--- src/rtl/hack_gpio_bank_if.sv ---
// Hack data-bus view of the GPIO bank: addressM/writeM/outM in, inM contribution and window hit out.
interface hack_gpio_bus_if #(
    parameter int ADDRESS_WIDTH = 15,
    parameter int WORD_WIDTH    = 16
);
    logic                     bus_strobe;
    logic [ADDRESS_WIDTH-1:0] bus_address;
    logic                     bus_write;
    logic [WORD_WIDTH-1:0]    bus_wdata;
    logic [WORD_WIDTH-1:0]    bus_rdata;
    logic                     bus_hit;

    modport master (
        output bus_strobe, bus_address, bus_write, bus_wdata,
        input  bus_rdata, bus_hit
    );

    modport slave (
        input  bus_strobe, bus_address, bus_write, bus_wdata,
        output bus_rdata, bus_hit
    );
endinterface

--- src/rtl/hack_gpio_bank.sv ---
// Multi-channel memory-mapped GPIO for the Hack SoC: per-channel OUT/DIR/IN/EDGE registers,
// synchronised pad inputs, sticky rising-edge capture and a combined registered interrupt.
module hack_gpio_chan #(
    parameter int WORD_WIDTH  = 16,
    parameter int SYNC_STAGES = 2
) (
    input  logic                  clk,
    input  logic                  reset_n,
    input  logic                  soft_reset_i,
    input  logic                  wr_out_i,
    input  logic                  wr_dir_i,
    input  logic                  wr_edge_i,
    input  logic [WORD_WIDTH-1:0] wdata_i,
    input  logic [WORD_WIDTH-1:0] pin_i,
    output logic [WORD_WIDTH-1:0] out_o,
    output logic [WORD_WIDTH-1:0] dir_o,
    output logic [WORD_WIDTH-1:0] in_o,
    output logic [WORD_WIDTH-1:0] edge_o
);
    logic [SYNC_STAGES-1:0][WORD_WIDTH-1:0] sync_q;
    logic [WORD_WIDTH-1:0] prev_q;
    logic [WORD_WIDTH-1:0] out_q, out_d;
    logic [WORD_WIDTH-1:0] dir_q, dir_d;
    logic [WORD_WIDTH-1:0] edge_q, edge_d;
    logic [WORD_WIDTH-1:0] in_w, rise_w;

    assign in_w   = sync_q[SYNC_STAGES-1];
    assign rise_w = in_w & ~prev_q & ~dir_q;

    // Set is OR-ed in after the clear so a coincident rise survives the W1C write.
    always_comb begin
        out_d  = wr_out_i ? wdata_i : out_q;
        dir_d  = wr_dir_i ? wdata_i : dir_q;
        edge_d = (edge_q & ~(wr_edge_i ? wdata_i : '0)) | rise_w;
    end

    always_ff @(posedge clk or negedge reset_n) begin
        if (!reset_n) begin
            sync_q <= '0;
            prev_q <= '0;
            out_q  <= '0;
            dir_q  <= '0;
            edge_q <= '0;
        end else begin
            // Synchroniser and prev keep running through soft reset to avoid false edges.
            sync_q <= {sync_q[SYNC_STAGES-2:0], pin_i};
            prev_q <= in_w;
            if (soft_reset_i) begin
                out_q  <= '0;
                dir_q  <= '0;
                edge_q <= '0;
            end else begin
                out_q  <= out_d;
                dir_q  <= dir_d;
                edge_q <= edge_d;
            end
        end
    end

    assign out_o  = out_q;
    assign dir_o  = dir_q;
    assign in_o   = in_w;
    assign edge_o = edge_q;
endmodule

module hack_gpio_bank #(
    parameter int WORD_WIDTH    = 16,
    parameter int ADDRESS_WIDTH = 15,
    parameter int BASE_ADDRESS  = 24577,
    parameter int CHANNELS      = 2,
    parameter int SYNC_STAGES   = 2
) (
    input  logic                           clk,
    input  logic                           reset_n,
    input  logic                           soft_reset,
    hack_gpio_bus_if.slave                 bus,
    input  logic [CHANNELS*WORD_WIDTH-1:0] gpio_i,
    output logic [CHANNELS*WORD_WIDTH-1:0] gpio_o,
    output logic [CHANNELS*WORD_WIDTH-1:0] gpio_oe,
    output logic                           irq
);
    // One extra bit so a window near the top of the address space cannot wrap to zero.
    localparam int OW = ADDRESS_WIDTH + 1;
    localparam logic [OW-1:0] BASE_X = OW'(BASE_ADDRESS);
    localparam logic [OW-1:0] END_X  = OW'(BASE_ADDRESS + 4*CHANNELS);

    logic [OW-1:0] addr_x, off_w;
    logic [OW-3:0] off_ch;
    logic [1:0]    off_reg;
    logic          hit_w, wr_qual;
    logic [CHANNELS-1:0][WORD_WIDTH-1:0] out_w, dir_w, in_w, edge_w, pin_w;
    logic [WORD_WIDTH-1:0] rdata_w;
    logic irq_q, irq_d;

    assign addr_x  = {1'b0, bus.bus_address};
    assign hit_w   = (addr_x >= BASE_X) && (addr_x < END_X);
    assign off_w   = addr_x - BASE_X;
    assign off_ch  = off_w[OW-1:2];
    assign off_reg = off_w[1:0];
    assign wr_qual = bus.bus_strobe && bus.bus_write && hit_w;
    assign pin_w   = gpio_i;

    for (genvar c = 0; c < CHANNELS; c++) begin : g_chan
        logic sel;
        assign sel = wr_qual && (int'(off_ch) == c);

        hack_gpio_chan #(
            .WORD_WIDTH  (WORD_WIDTH),
            .SYNC_STAGES (SYNC_STAGES)
        ) u_chan (
            .clk          (clk),
            .reset_n      (reset_n),
            .soft_reset_i (soft_reset),
            .wr_out_i     (sel && (off_reg == 2'd0)),
            .wr_dir_i     (sel && (off_reg == 2'd1)),
            .wr_edge_i    (sel && (off_reg == 2'd3)),
            .wdata_i      (bus.bus_wdata),
            .pin_i        (pin_w[c]),
            .out_o        (out_w[c]),
            .dir_o        (dir_w[c]),
            .in_o         (in_w[c]),
            .edge_o       (edge_w[c])
        );
    end

    always_comb begin
        rdata_w = '0;
        for (int c = 0; c < CHANNELS; c++) begin
            if (hit_w && (int'(off_ch) == c)) begin
                case (off_reg)
                    2'd0:    rdata_w = out_w[c];
                    2'd1:    rdata_w = dir_w[c];
                    2'd2:    rdata_w = in_w[c];
                    default: rdata_w = edge_w[c];
                endcase
            end
        end
    end

    assign irq_d = |edge_w;

    always_ff @(posedge clk or negedge reset_n) begin
        if (!reset_n)        irq_q <= 1'b0;
        else if (soft_reset) irq_q <= 1'b0;
        else                 irq_q <= irq_d;
    end

    assign bus.bus_rdata = rdata_w;
    assign bus.bus_hit   = hit_w;
    assign gpio_o        = out_w;
    assign gpio_oe       = dir_w;
    assign irq           = irq_q;
endmodule

--- src/flat_wrapper.sv ---
// flat-port wrapper written by rule: the top's interface ports become plain ports
module hack_gpio_bank_flat 
#(
    parameter int WORD_WIDTH    = 16,
    parameter int ADDRESS_WIDTH = 15,
    parameter int BASE_ADDRESS  = 24577,
    parameter int CHANNELS      = 2,
    parameter int SYNC_STAGES   = 2
)
  (clk, reset_n, soft_reset, gpio_i, gpio_o, gpio_oe, irq, bus_bus_strobe, bus_bus_address, bus_bus_write, bus_bus_wdata, bus_bus_rdata, bus_bus_hit);
  hack_gpio_bus_if #(.ADDRESS_WIDTH(ADDRESS_WIDTH), .WORD_WIDTH(WORD_WIDTH)) bus_i ();
  input  logic clk;
  input  logic reset_n;
  input  logic soft_reset;
  input  logic [CHANNELS*WORD_WIDTH-1:0] gpio_i;
  output logic [CHANNELS*WORD_WIDTH-1:0] gpio_o;
  output logic [CHANNELS*WORD_WIDTH-1:0] gpio_oe;
  output logic irq;
  input wire logic [$bits(bus_i.bus_strobe)-1:0] bus_bus_strobe;
  input wire logic [$bits(bus_i.bus_address)-1:0] bus_bus_address;
  input wire logic [$bits(bus_i.bus_write)-1:0] bus_bus_write;
  input wire logic [$bits(bus_i.bus_wdata)-1:0] bus_bus_wdata;
  output wire logic [$bits(bus_i.bus_rdata)-1:0] bus_bus_rdata;
  output wire logic [$bits(bus_i.bus_hit)-1:0] bus_bus_hit;
  assign bus_i.bus_strobe = bus_bus_strobe;
  assign bus_i.bus_address = bus_bus_address;
  assign bus_i.bus_write = bus_bus_write;
  assign bus_i.bus_wdata = bus_bus_wdata;
  assign bus_bus_rdata = bus_i.bus_rdata;
  assign bus_bus_hit = bus_i.bus_hit;
  hack_gpio_bank #(.WORD_WIDTH(WORD_WIDTH), .ADDRESS_WIDTH(ADDRESS_WIDTH), .BASE_ADDRESS(BASE_ADDRESS), .CHANNELS(CHANNELS), .SYNC_STAGES(SYNC_STAGES)) u_core (.clk(clk), .reset_n(reset_n), .soft_reset(soft_reset), .bus(bus_i), .gpio_i(gpio_i), .gpio_o(gpio_o), .gpio_oe(gpio_oe), .irq(irq));
endmodule
--- config.mk ---
export PLATFORM = asap7
export DESIGN_NAME = hack_gpio_bank_flat
export DESIGN_NICKNAME = d
export VERILOG_FILES = /design/src/rtl/hack_gpio_bank_if.sv /design/src/rtl/hack_gpio_bank.sv /design/src/flat_wrapper.sv
export SDC_FILE = /design/constraint.sdc
export NUM_CORES = 1
export LEC_CHECK = 0
export BUFFER_PORTS_ARGS = -buffer_cell BUFx4_ASAP7_75t_R
export CAP_MARGIN = 20
export CORE_MARGIN = 3
export CORE_UTILIZATION = 55
export CORNER = TC
export CTS_CLUSTER_SIZE = 20
export DETAILED_ROUTE_END_ITERATION = 7
export PLACE_DENSITY_LB_ADDON = 0.12
export SLEW_MARGIN = 20
export SYNTH_ARGS = -nofsm -noshare
export SYNTH_HDL_FRONTEND = slang
export SYNTH_SLANG_ARGS = --single-unit
--- constraint.sdc ---
# times in ps, capacitances in fF
create_clock -name clk -period 406 [get_ports clk]
set_clock_uncertainty 10 [all_clocks]
set_input_delay 40.6 -clock clk [delete_from_list [all_inputs] [get_ports clk]]
set_output_delay 40.6 -clock clk [all_outputs]
set_load 0.5 [all_outputs]
# Word-level counts from Yosys, hierarchy flattened
# Cells that the tools add are included.
# Widths: inputs -> output; s select.
[word_totals]
reg_bits = 193
inputBits = 68
elab_cells = 71
[classes]
eq_ne = 4
reduce_logical = 20
n_addsub = 1
muxes = 17
bitwise = 14
magnitude_cmp = 2
[ops]
columns = ["operator", "count"]
rows = [
  ["$mux 16", 14],
  ["$and 16x16->16", 6],
  ["$not 16->16", 6],
  ["$pmux 16 s3", 2],
  ["$or 16x16->16", 2],
  ["$reduce_or 32->1", 1],
  ["$sub 15x15->16 const B", 1],
  ["$ge 15x15->1 const B", 1],
  ["$lt 15x15->1 const B", 1],
  ["$eq 14x2->1 const B", 1],
  ["$logic_not 14->1", 1],
  ["$logic_and 1x1->1", 13],
  ["$reduce_bool 2->1", 4],
  ["$eq 2x2->1 const B", 2],
  ["$eq 2x1->1 const B", 1],
  ["$logic_not 2->1", 1],
  ["$mux 1", 1],
]

# Logic depth before layout (Yosys ltp)
# Gate-level depths: netlist (run 1).
[depth]
ltp_word = 10
ltp_mapped = 9
ltp_nobuf = 5

# By module
# Synthesis (run 1) repeated with hierarchy kept, for this count alone.
[hier_totals]
cells_unflattened = 1014
hier_area_um2 = 141.470
[by_module_without_submodules]
columns = ["mod", "cells_per_inst", "area_per_inst_um2", "instances", "seq_area_each_um2"]
rows = [
  ["hack_gpio_chan", 353, 57.022, 2, 36.392],
  ["hack_gpio_bank", 308, 27.425, 1, 0.379],
]

# Worst setup path before layout (run 1)
# Ideal clock, no wire load.
[synth_timing]
path_kind = "input port to output port"
from = "input port bus_bus_address[2]"
to = "output port bus_bus_rdata[10]"
arrival_ps = 278.4
path_buffers = 4
setup_slack_ps = 77.0
required_time_ps = 355.4
cell_stages = 9
path_cell_list = "BUFx3 OR4x1 BUFx4f NOR3x1 OR2x2 BUFx2 NOR3x1 BUFx2 AO32x1"
[synth_between]
elab_chain_len = 5
[synth_rtl]
columns = ["element", "line_no", "source"]
rows = [
  ["start: declaration", "flat_wrapper.sv:20", "input wire logic [$bits(bus_i.bus_address)-1:0] bus_bus_address;"],
  ["$sub 15x15->16, or another cell as far along", "hack_gpio_bank.sv:97", "assign off_w = addr_x - BASE_X;"],
  ["$logic_not 14->1 or $logic_and 1x1->1 (tied branches)", "hack_gpio_bank.sv:129, hack_gpio_bank.sv:96", ""],
  ["$logic_and 1x1->1", "hack_gpio_bank.sv:129", "if (hit_w && (int'(off_ch) == c)) begin"],
  ["$mux 16", "hack_gpio_bank.sv:129", ""],
  ["$mux 16 *", "hack_gpio_bank.sv:129", ""],
  ["end: declaration", "flat_wrapper.sv:23", "output wire logic [$bits(bus_i.bus_rdata)-1:0] bus_bus_rdata;"],
]
# Every way passes the cells marked *; elsewhere a longest branch is shown, timed or not.

# Worst setup path after layout (run 1)
[layout_timing]
from = "input port bus_bus_address[1]"
to = "output port bus_bus_rdata[7]"
[layout_between]
elab_chain_len = 5
[layout_rtl]
columns = ["element", "line_no", "source"]
rows = [
  ["$sub 15x15->16, or another cell as far along", "hack_gpio_bank.sv:97", ""],
  ["$eq 2x2->1, or another cell as far along", "hack_gpio_bank.sv:130", "case (off_reg)"],
  ["$pmux 16 s3 or $logic_and 1x1->1 (tied branches)", "hack_gpio_bank.sv:130, hack_gpio_bank.sv:129", ""],
  ["$mux 16", "hack_gpio_bank.sv:129", ""],
  ["$mux 16 *", "hack_gpio_bank.sv:129", ""],
]
# Marked as above.

==> results of run 1 <==
stage by stage:
| step | power [mW] | cell area (sq um) |
|---|---|---|
| 6_report | 1.04 | 190 |
| 5_1_grt | 1.06 | 190 |
| 4_1_cts | 1.03 | 188 |
| 3_5_place_dp | 0.573 | 173 |
| 3_3_place_gp | 0.572 | 173 |
| 2_1_floorplan | 0.526 | 159 |
worst paths after layout:
path,end
hold / removal,u_core.g_chan[0].u_chan.edge_o[11]
setup / recovery,bus_bus_rdata[7]
min in group asynchronous,u_core.g_chan[1].u_chan.out_o[6]
hold reg to reg,u_core.g_chan[1].u_chan.in_o[7]
max in group asynchronous,u_core.g_chan[0].u_chan.edge_o[7]
setup reg to reg,u_core.irq
tightest hold or removal path, stage by stage:
cell,delay (ps)
BUFx2,13
BUFx4,26
AND2x2,21
AOI221x1,13
registers in the layout (all words and copies together) (netlist names):
name,cells
u_core.g_chan.u_chan.out_o,32
u_core.g_chan.u_chan.dir_o,32
u_core.irq,1
u_core.g_chan.u_chan.prev_q,32
u_core.g_chan.u_chan.sync_q,32
u_core.g_chan.u_chan.edge_o,32
u_core.g_chan.u_chan.in_o,32
logic make-up (layout without fill, tap and decap cells):
logic type | Yosys count | in the layout
AOI/OAI and AO/OA | 249 | 249
xor gates and xnor gates | 1 | 1
buffers and inverters | 254 | 530
DFF | 193 | 193
other | 1 | 193
and+or+nand+nor | 306 | 306
layout make-up:
type                       instances  area [sq um]  share of cell area (%)
sequential                       193          73.2                    38.5
multi-input combinational        556          62.4                    32.9
timing repair buffer             324          28.9                    15.2
tie                              193          8.44                    4.45
inverter                         174          7.63                    4.02
clock buffer                      19          3.72                    1.96
tap                              120          3.50                    1.84
clock inverter                    13          2.07                    1.09
per-layer routing:
metal	wire [microns]	GRT usage, %	vias to the layer above	part of all wire [%]
M2	1310	20.4	6641	32
M3	1990	19.0	1059	49
M6	0	0	0	0
M1	-	-	4225	-
M5	134	2.22	0	3.3
M7	0	0	-	0
M4	674	4.46	105	16
power breakdown:
| group | switching (mW) | internal (mW) | leakage, nW | total (mW) |
|---|---|---|---|---|
| Clock | 0.236 | 0.210 | 7.35 | 0.446 |
| Combinational | 0.0954 | 0.0745 | 100 | 0.170 |
| Sequential | 0.0140 | 0.406 | 31.5 | 0.420 |
| Total | 0.345 | 0.690 | 139 | 1.04 |
placed cells by master, fill, tap and decap left out, types with 4 or more instances in the layout:
cell,instances
AND2x2,51
AND4x1,7
AND5x1,73
AO21x1,79
AO21x2,20
AO32x1,16
AOI221x1,32
BUFx10,17
BUFx2,150
BUFx3,16
BUFx4,149
BUFx6f,8
DFFASRHQNx1,193
INVx1,173
NAND2x1,37
NOR2x1,70
NOR3x1,7
OA211x2,35
OA21x2,31
OA31x2,32
OR3x1,39
OR4x1,4
OR4x2,4
OR5x1,7
TIEHIx1,193
timing repair:
| item | in CTS | in global routing |
|---|---|---|
| hold buffers | 129 | 21 |
| endpoints found under the setup margin | 0 | 0 |
| endpoints found under the hold margin | 142 | 24 |
==> metrics.txt, run 1 <==
status finished clean; crit-path max cell delay 68 ps; cell mode on critical path BUFx4; post_cts resized 0; clk sinks 193; nets 1527; CP Buf/Inv Count 2; area leader, netlist DFFASRHQNx1; postcts setup bufs 0; crit-path leading delay family simple AND/OR/NAND/NOR gates; Critical Path Slowest Stage Cell OR4x1; Compound-Gate Fraction of Synth Area 21.4%; drt drc 0; Primary FF master, synth DFFASRHQNx1; xor and xnor area share after synthesis 0.107%; full die area 507 sq um; Critical Path Source bus_bus_address[1]; r2r startpoint u_core.g_chan[0].u_chan.edge_o[8]; Clock Latency Late Sink 88 ps; Post-Layout Cell Count 1592; drt via density 7.56; diode count 0; Area Growth Syn to Fin 26.4%; LEAKAGE 139 nW; CP arrival 342 ps; GRT overflow 0; CP endpoint kind output pin; WL/cell 2.58 microns; RSZ-0062 raised after global routing false; Distinct cells, synth 33; Starting Density 56.3%; count leader, synth DFFASRHQNx1; cells along the critical path BUFx4 > OR4x1 > XNOR2x2 > OR2x2 > NOR3x1 > AO32x1 > BUFx4; Power Density 5450 mW/mm^2; clock slew seen by the registers of the worst setup and hold paths 23 ps; core area 267 sq um; minimum clock period 393 ps; Peak VDD IR 6.36 mV; die span in x 22.5 microns; Crit Path Max Fanout 16; Final Max Tran Viols 0; total number of vias 12030; die height 22.5 microns; FP Rows 60; Slew HR 26.0%; Async SR Flop Fraction 100%; Root Driver BUFx4; Yosys top cell area share 48.7%; Final Hold Slack 1.23 ps; fill cell count 1386; worst hold path class input pin to register; yosys synthesis warning count 1; placed cells 1410; CTS tree done; syn avg cell area 0.150 sq um; Levels on crit path 7; hpwl dp 2820 microns; Setup TNS 0 ps; vias in the first global route 10363; register area share after synthesis 48.7%; Setup Crit Path Kind input pin to output pin; adder-cell share of the synthesized area 0%; Placer Congestion 0.557; Synth Register Bits 193; CP required 355 ps; Worst-Margin Slew 237 ps; total of max-cap violations 0; Worst setup SP type input pin; synth cell count leaders 193 x DFFASRHQNx1, 173 x INVx1, 79 x AO21x1; cells on worst reg2reg path 4; I/O Buffers 149; worst hold path startpoint bus_bus_wdata[11]; ranking of synthesized cells by area DFFASRHQNx1 49%, AND5x1 5.7%, INVx1 5.0%; Hold Vio Cnt, Final 0; Reg2Reg Setup Slack 173 ps; post-synthesis simple-gate area fraction 20.1%; largest net degree at the start of global routing 87; DRT iter0 DRCs 310; Final Cycle Share 96.8%; Max Freq 2550 MHz; # setup viols final 0; first-pass GRT wire length 6060 microns; Netlist Area Pre-Place 150 sq um; number of cells produced by synthesis 1004; Post-DRT Antenna Nets 0; share of cells above drive strength 1 36.5%; Hold Crit Depth 4; final core utilization 71.2%; final worst setup slack 13.2 ps; gr usage total 9.44%; Max clock buf depth 2; CTS H-Tree Depth 4; TritonCTS buffer count 17; IO Pins 150; largest family of logic cells by synthesized area compound AO/OA/AOI/OAI gates; TritonRoute pass-1 iters 4; Total Routed Length 4110 microns; pre-CTS setup slack 21.3 ps
(Power assumes the default switching activity.)
==> run 2: changes to the inputs <==
Settings changed: SYNTH_HIERARCHICAL set to 1, SYNTH_MINIMUM_KEEP_SIZE set to 0.
==> run 2 against run 1 <==
Synthesized area down 5.8%. Register-to-register slack got worse by 12 ps. Critical path depth down 1. Worst hold slack improved by 2.3 ps. Largest power group unchanged. Critical endpoint is now bus_bus_rdata[14]. Die area shrank 4.3%. Critical path type is now register to output pin. Final cell count shrank 1.2%. Synthesized cell count is 1.0% higher. Total power down 0.73%.
==> metrics.txt, run 2 <==
Worst R2R End u_core/irq; clock slew seen by the registers of the worst setup and hold paths 19 ps (-3 ps); number of cells produced by synthesis 1014 (+1.0%); I/O Buffers 149 (unchanged); Hold Crit Depth 4 (unchanged); die height 22.0 microns (-2.2%); Max Used Layer M5; Power Density 5750 mW/mm^2 (+5.3%); CP arrival 297 ps (-45 ps); fill cell count 1357 (-2.1%); Area Growth Syn to Fin 26.5% (about the same); most frequent cells in the layout 232 x INVx1, 193 x DFFASRHQNx1, 193 x TIEHIx1; core area 250 sq um (-6.2%); full die area 486 sq um (-4.3%); Starting Density 56.5% (+0.22 points); Final Cycle Share 85.6% (-11 points); Peak VDD IR 2.86 mV (-55%); total of max-cap violations 0 (unchanged); CP endpoint kind output pin; cells on worst reg2reg path 5 (+1); pre-CTS setup slack 29.9 ps (+8.65 ps); Total Routed Length 3510 microns (-15%); # setup viols final 0 (unchanged); IO Pins 150 (unchanged); Yosys top cell area share 51.7% (+3.0 points); drt drc 0 (unchanged); GRT overflow 0 (unchanged); yosys synthesis warning count 35 (+34); ranking of synthesized cells by area DFFASRHQNx1 52%, NAND2x1 9.9%, INVx1 7.2%; total number of vias 10259 (-15%); Worst-Margin Slew 146 ps (-91.2 ps); Reg2Reg Setup Slack 161 ps (-12 ps); LEAKAGE 137 nW (-1.8%); count leader, synth INVx1; Setup TNS 0 ps (unchanged); most common cell after layout, fill and taps aside INVx1; Synth Register Bits 193 (unchanged); status finished clean; clk sinks 193 (unchanged); first-pass GRT wire length 5290 microns (-13%); drt via density 6.52 (-14%); worst hold path class input pin to register; Slew HR 54.5% (+28 points); M2 Routed Length 1200 microns (-8.4%); FP Rows 58 (-3.3%); Setup Crit Path Kind register to output pin; Post-DRT Antenna Nets 0 (unchanged); TritonCTS buffer count 17 (unchanged); Async SR Flop Fraction 100% (unchanged); Clock Latency Late Sink 87 ps (-2 ps); Max clock buf depth 2 (unchanged); die span in x 22.0 microns (-2.2%); area leader, netlist DFFASRHQNx1; hpwl dp 2510 microns (-11%); Hold Buf Count CTS 131 (+1.6%); Max Freq 2880 MHz (+13%); Final Hold Slack 3.56 ps (+2.33 ps); final core utilization 71.5% (+0.32 points); Primary FF master, synth DFFASRHQNx1; WL/cell 2.23 microns (-14%); Crit Path Max Fanout 3 (-13); share of cells above drive strength 1 35.3% (-1.1 points); CTS H-Tree Depth 4 (unchanged); postcts setup bufs 0 (unchanged); Distinct cells, synth 27 (-18%); DRT iter0 DRCs 290 (-6.5%); M3 WL 1730 microns (-13%); Placer Congestion 0.552 (-1.0%); post-route cell area 179 sq um (-5.8%); syn avg cell area 0.140 sq um (-6.7%); Final Max Tran Viols 0 (unchanged); synth cell count leaders 232 x INVx1, 193 x DFFASRHQNx1, 160 x NAND2x1; worst hold path startpoint gpio_i[9]; M4 routed WL 418 microns (-38%); r2r startpoint u_core/g_chan[0].u_chan/edge_o[8]; TritonRoute pass-1 iters 4 (unchanged); largest net degree at the start of global routing 67 (-23%); CTS tree done; RSZ-0062 raised after global routing false; register area share after synthesis 51.7% (+3.0 points); final worst setup slack 58.4 ps (+45.2 ps); vias in the first global route 9452 (-8.8%); CP required 355 ps (about the same); Placed Instance Area 162 sq um (-6.3%); diode count 0 (unchanged); minimum clock period 348 ps (-45.2 ps); Worst setup SP type register; nets 1512 (-0.98%); Netlist Area Pre-Place 141 sq um (-5.8%); gr usage total 8.64% (-0.80 points); Root Driver BUFx4; Hold Vio Cnt, Final 0 (unchanged); Worst Hold Path EP u_core/g_chan[0].u_chan/sync_q[9]
==> run 2: worst max path at each step <==
stage	startpoint	to	slack (ps)
2_1_floorplan	bus_bus_address[0]	u_core/g_chan[1].u_chan/edge_o[0]	75
3_3_place_gp	bus_bus_address[1]	u_core/g_chan[1].u_chan/edge_o[13]	30
3_5_place_dp	bus_bus_address[1]	u_core/g_chan[1].u_chan/edge_o[13]	30
4_1_cts	u_core/g_chan[0].u_chan/dir_o[14]	bus_bus_rdata[14]	58
5_1_grt	u_core/g_chan[0].u_chan/dir_o[0]	bus_bus_rdata[0]	51
6_report	u_core/g_chan[0].u_chan/dir_o[14]	bus_bus_rdata[14]	58
==> run 2: where the power goes <==
part           total (mW)  switching (mW)  internal [mW]
registers           0.412         0.00602          0.406
clock network       0.453           0.233          0.220
logic               0.164          0.0906         0.0729
total                1.03           0.330          0.698
==> run 2: critical path: stages, from the launching register on <==
cell and delay, ps:
DFFASRHQNx1 69, INVx1 22, NAND2x1 10, OA211x2 39, NOR2x1 14, AO32x1 30, BUFx4 27
==> run 2: per-stage QoR <==
| step | power, mW | std cells |
|---|---|---|
| 2_1_floorplan | 0.519 | 1204 |
| 3_3_place_gp | 0.559 | 1396 |
| 3_5_place_dp | 0.561 | 1396 |
| 4_1_cts | 1.03 | 1559 |
| 5_1_grt | 1.05 | 1573 |
| 6_report | 1.03 | 1573 |
==> run 2: layer usage <==
layer,vias up,GRT usage [%]
M4,131,3.52
M6,0,0
M2,5685,18.8
M3,671,17.1
M5,0,2.84
M7,-,0
M1,3772,-
==> run 2: final cells by class <==
type,count,area [sq um],area share (%)
sequential,193,73.2,40.9
multi-input combinational,495,49.7,27.8
timing repair buffer,309,27.8,15.5
inverter,235,10.3,5.78
tie,193,8.44,4.72
clock buffer,20,3.92,2.19
tap,116,3.38,1.89
clock inverter,12,2.17,1.21
==> run 2: cells by family (layout without fill, tap and decap cells) <==
kind of cell / count (synthesis) / count (layout) / share of synthesized area, %
compound gates: 178 / 178 / 14.0
xor+xnor: 2 / 2 / 0.247
buf+inv: 323 / 576 / 13.0
flops: 193 / 193 / 51.7
other cells: 3 / 193 / 0.0928
simple gates: 315 / 315 / 20.9
==> run 3: changes to the inputs <==
Settings changed: PLACE_DENSITY set to 0.89, PLACE_DENSITY_LB_ADDON 0.12 to unset.
==> run 3 against run 2 <==
The flow now finishes with violations (hold timing). Critical path depth is 2 higher. Wire length is 1.6% higher. Global-route usage about the same. Register-to-register slack got worse by 2 ps. Worst hold slack lost 11 ps. Setup slack lost 15 ps. Flip-flop and latch count unchanged. Total power is 1.3% lower. Via count up 2.4%. First-iteration DRC count increased by 9.7%. Non-clock buffer count fell by 4. Maximum frequency down 4.2%.
==> metrics.txt, run 3 (synthesis gave the netlist of run 2 again) <==
status complete, but fails checks; failing checks hold timing; fill cell count 1121 (-17%); die height 22.0 microns (unchanged); Setup TNS 0 ps (unchanged); Worst R2R End u_core/irq; core area 250 sq um (unchanged); placed cells 1398 (+0.14%); Crit Path Max Fanout 36 (+33); hpwl dp 2550 microns (+1.8%); Clock Latency Late Sink 86 ps (about the same); Reg2Reg Setup Slack 159 ps (-2 ps); total number of vias 10510 (+2.4%); die span in x 22.0 microns (unchanged); DRT iter0 DRCs 318 (+9.7%); postcts setup bufs 0 (unchanged); IO Pins 150 (unchanged); Peak VDD IR 3.15 mV (+10%); drt drc 0 (unchanged); diode count 0 (unchanged); Placer Congestion 0.550 (-0.29%); CTS tree done; Multi-input gate area 49.7 sq um (unchanged); TritonRoute pass-1 iters 4 (unchanged); WL/cell 2.27 microns (+1.9%); CP endpoint kind output pin; Max clock buf depth 2 (unchanged); r2r startpoint u_core/g_chan[1].u_chan/edge_o[2]; worst hold path class input pin to async pin; TritonCTS buffer count 17 (unchanged); vias in the first global route 9542 (+0.95%); Root Driver BUFx4; cells on worst reg2reg path 5 (unchanged); Power Density 5710 mW/mm^2 (-0.67%); full die area 486 sq um (unchanged); Critical Path Slowest Stage Cell BUFx6f; first-pass GRT wire length 5230 microns (-1.1%); cells along the critical path BUFx4 > BUFx6f > BUFx6f > NAND2x1 > OA211x2 > NOR2x1 > AO32x1 > BUFx4; Final Cycle Share 89.4% (+3.8 points); crit-path max cell delay 39 ps (-29 ps); I/O Buffers 149 (unchanged); Worst-Margin Slew 205 ps (+59.6 ps); CP arrival 312 ps (+15 ps); CTS H-Tree Depth 4 (unchanged); CP required 355 ps (about the same); Total Routed Length 3560 microns (+1.6%); LEAKAGE 136 nW (-0.49%); Slew HR 35.9% (-19 points); Post-Layout Cell Count 1568 (-0.32%); Final Hold Slack -7.13 ps (-10.7 ps); gr usage total 8.63% (-0.016 points); Final Max Tran Viols 0 (unchanged); Post-DRT Antenna Nets 0 (unchanged); GRT overflow 0 (unchanged); drt via density 6.70 (+2.8%); nets 1508 (-0.26%); Area Growth Syn to Fin 25.6%; sequential cell area 73.2 sq um (unchanged); Pwr Total 1.01 mW (-1.3%); clk sinks 193 (unchanged); Max Freq 2760 MHz (-4.2%); crit-path leading delay family buffers and inverters; Worst setup SP type input pin; largest net degree at the start of global routing 79 (+18%); share of cells above drive strength 1 35.1% (-0.22 points); most common cell after layout, fill and taps aside INVx1; most frequent cells in the layout 232 x INVx1, 193 x DFFASRHQNx1, 193 x TIEHIx1; Setup Crit Path Kind input pin to output pin; # setup viols final 0 (unchanged); Starting Density 56.5% (unchanged); Hold Vio Cnt, Final 4 (+4); CP Buf/Inv Count 4 (+2); FP Rows 58 (unchanged); minimum clock period 363 ps (+15.2 ps); clock slew seen by the registers of the worst setup and hold paths 18 ps (about the same); RSZ-0062 raised after global routing false; total of max-cap violations 0 (unchanged)
-- run 3: cell types whose count changed in the layout (fill, tap and decap cells not counted), sizes merged --
| cell | previous run | this run |
|---|---|---|
| INV | 243 | 242 |
| BUF | 329 | 328 |
| CKINVDC | 4 | 1 |
-- run 3: worst max path at each step --
stage	start	endpoint	slack, ps	depth (start not counted)
final	bus_bus_address[1]	bus_bus_rdata[8]	43	8
after detailed placement	bus_bus_address[1]	u_core/g_chan[1].u_chan/edge_o[12]	32	8
after floorplan	bus_bus_address[0]	u_core/g_chan[1].u_chan/edge_o[0]	75	11
after global placement	bus_bus_address[1]	u_core/g_chan[1].u_chan/edge_o[7]	36	8
after CTS	bus_bus_address[0]	bus_bus_rdata[14]	50	8
after global routing	bus_bus_address[0]	bus_bus_rdata[14]	34	8
-- run 3: stage by stage --
stage	cell area, sq um	util, %	worst slack (ps)
after floorplan	150	-	75.1
after global placement	162	64.8	35.8
after detailed placement	162	64.8	32.2
after CTS	176	70.2	49.9
after global routing	178	71.0	34.4
final	178	71.0	43.1
-- run 3: final cells by class --
class                      instances  area share, %
sequential                       193           41.2
multi-input combinational        495           28.0
timing repair buffer             305           15.4
inverter                         235           5.82
tie                              193           4.75
clock buffer                      23           2.40
tap                              116           1.90
clock inverter                     8          0.591
-- run 3: where the power goes --
group,total [mW],internal (mW),switching [mW]
clock network,0.439,0.226,0.213
logic,0.163,0.0719,0.0912
registers,0.412,0.406,0.00607
total,1.01,0.704,0.310
-- run 3: what timing repair did --
item                      4_1_cts  5_1_grt
gates resized for setup         0        0
hold buffers                  112       27
hold endpoints to repair      101       33
-- run 3: worst min-delay path, stage by stage --
cell and delay [ps]:
BUFx2 13, BUFx2 16, BUFx5 22, BUFx6f 32
-- run 3: per-layer routing --
metal	part of all wire, %	track usage, %	wire length, microns
M7	0	0	0
M6	0	0	0
M5	5.4	3.20	194
M4	16	3.55	562
M3	51	17.9	1810
M2	28	17.4	1000
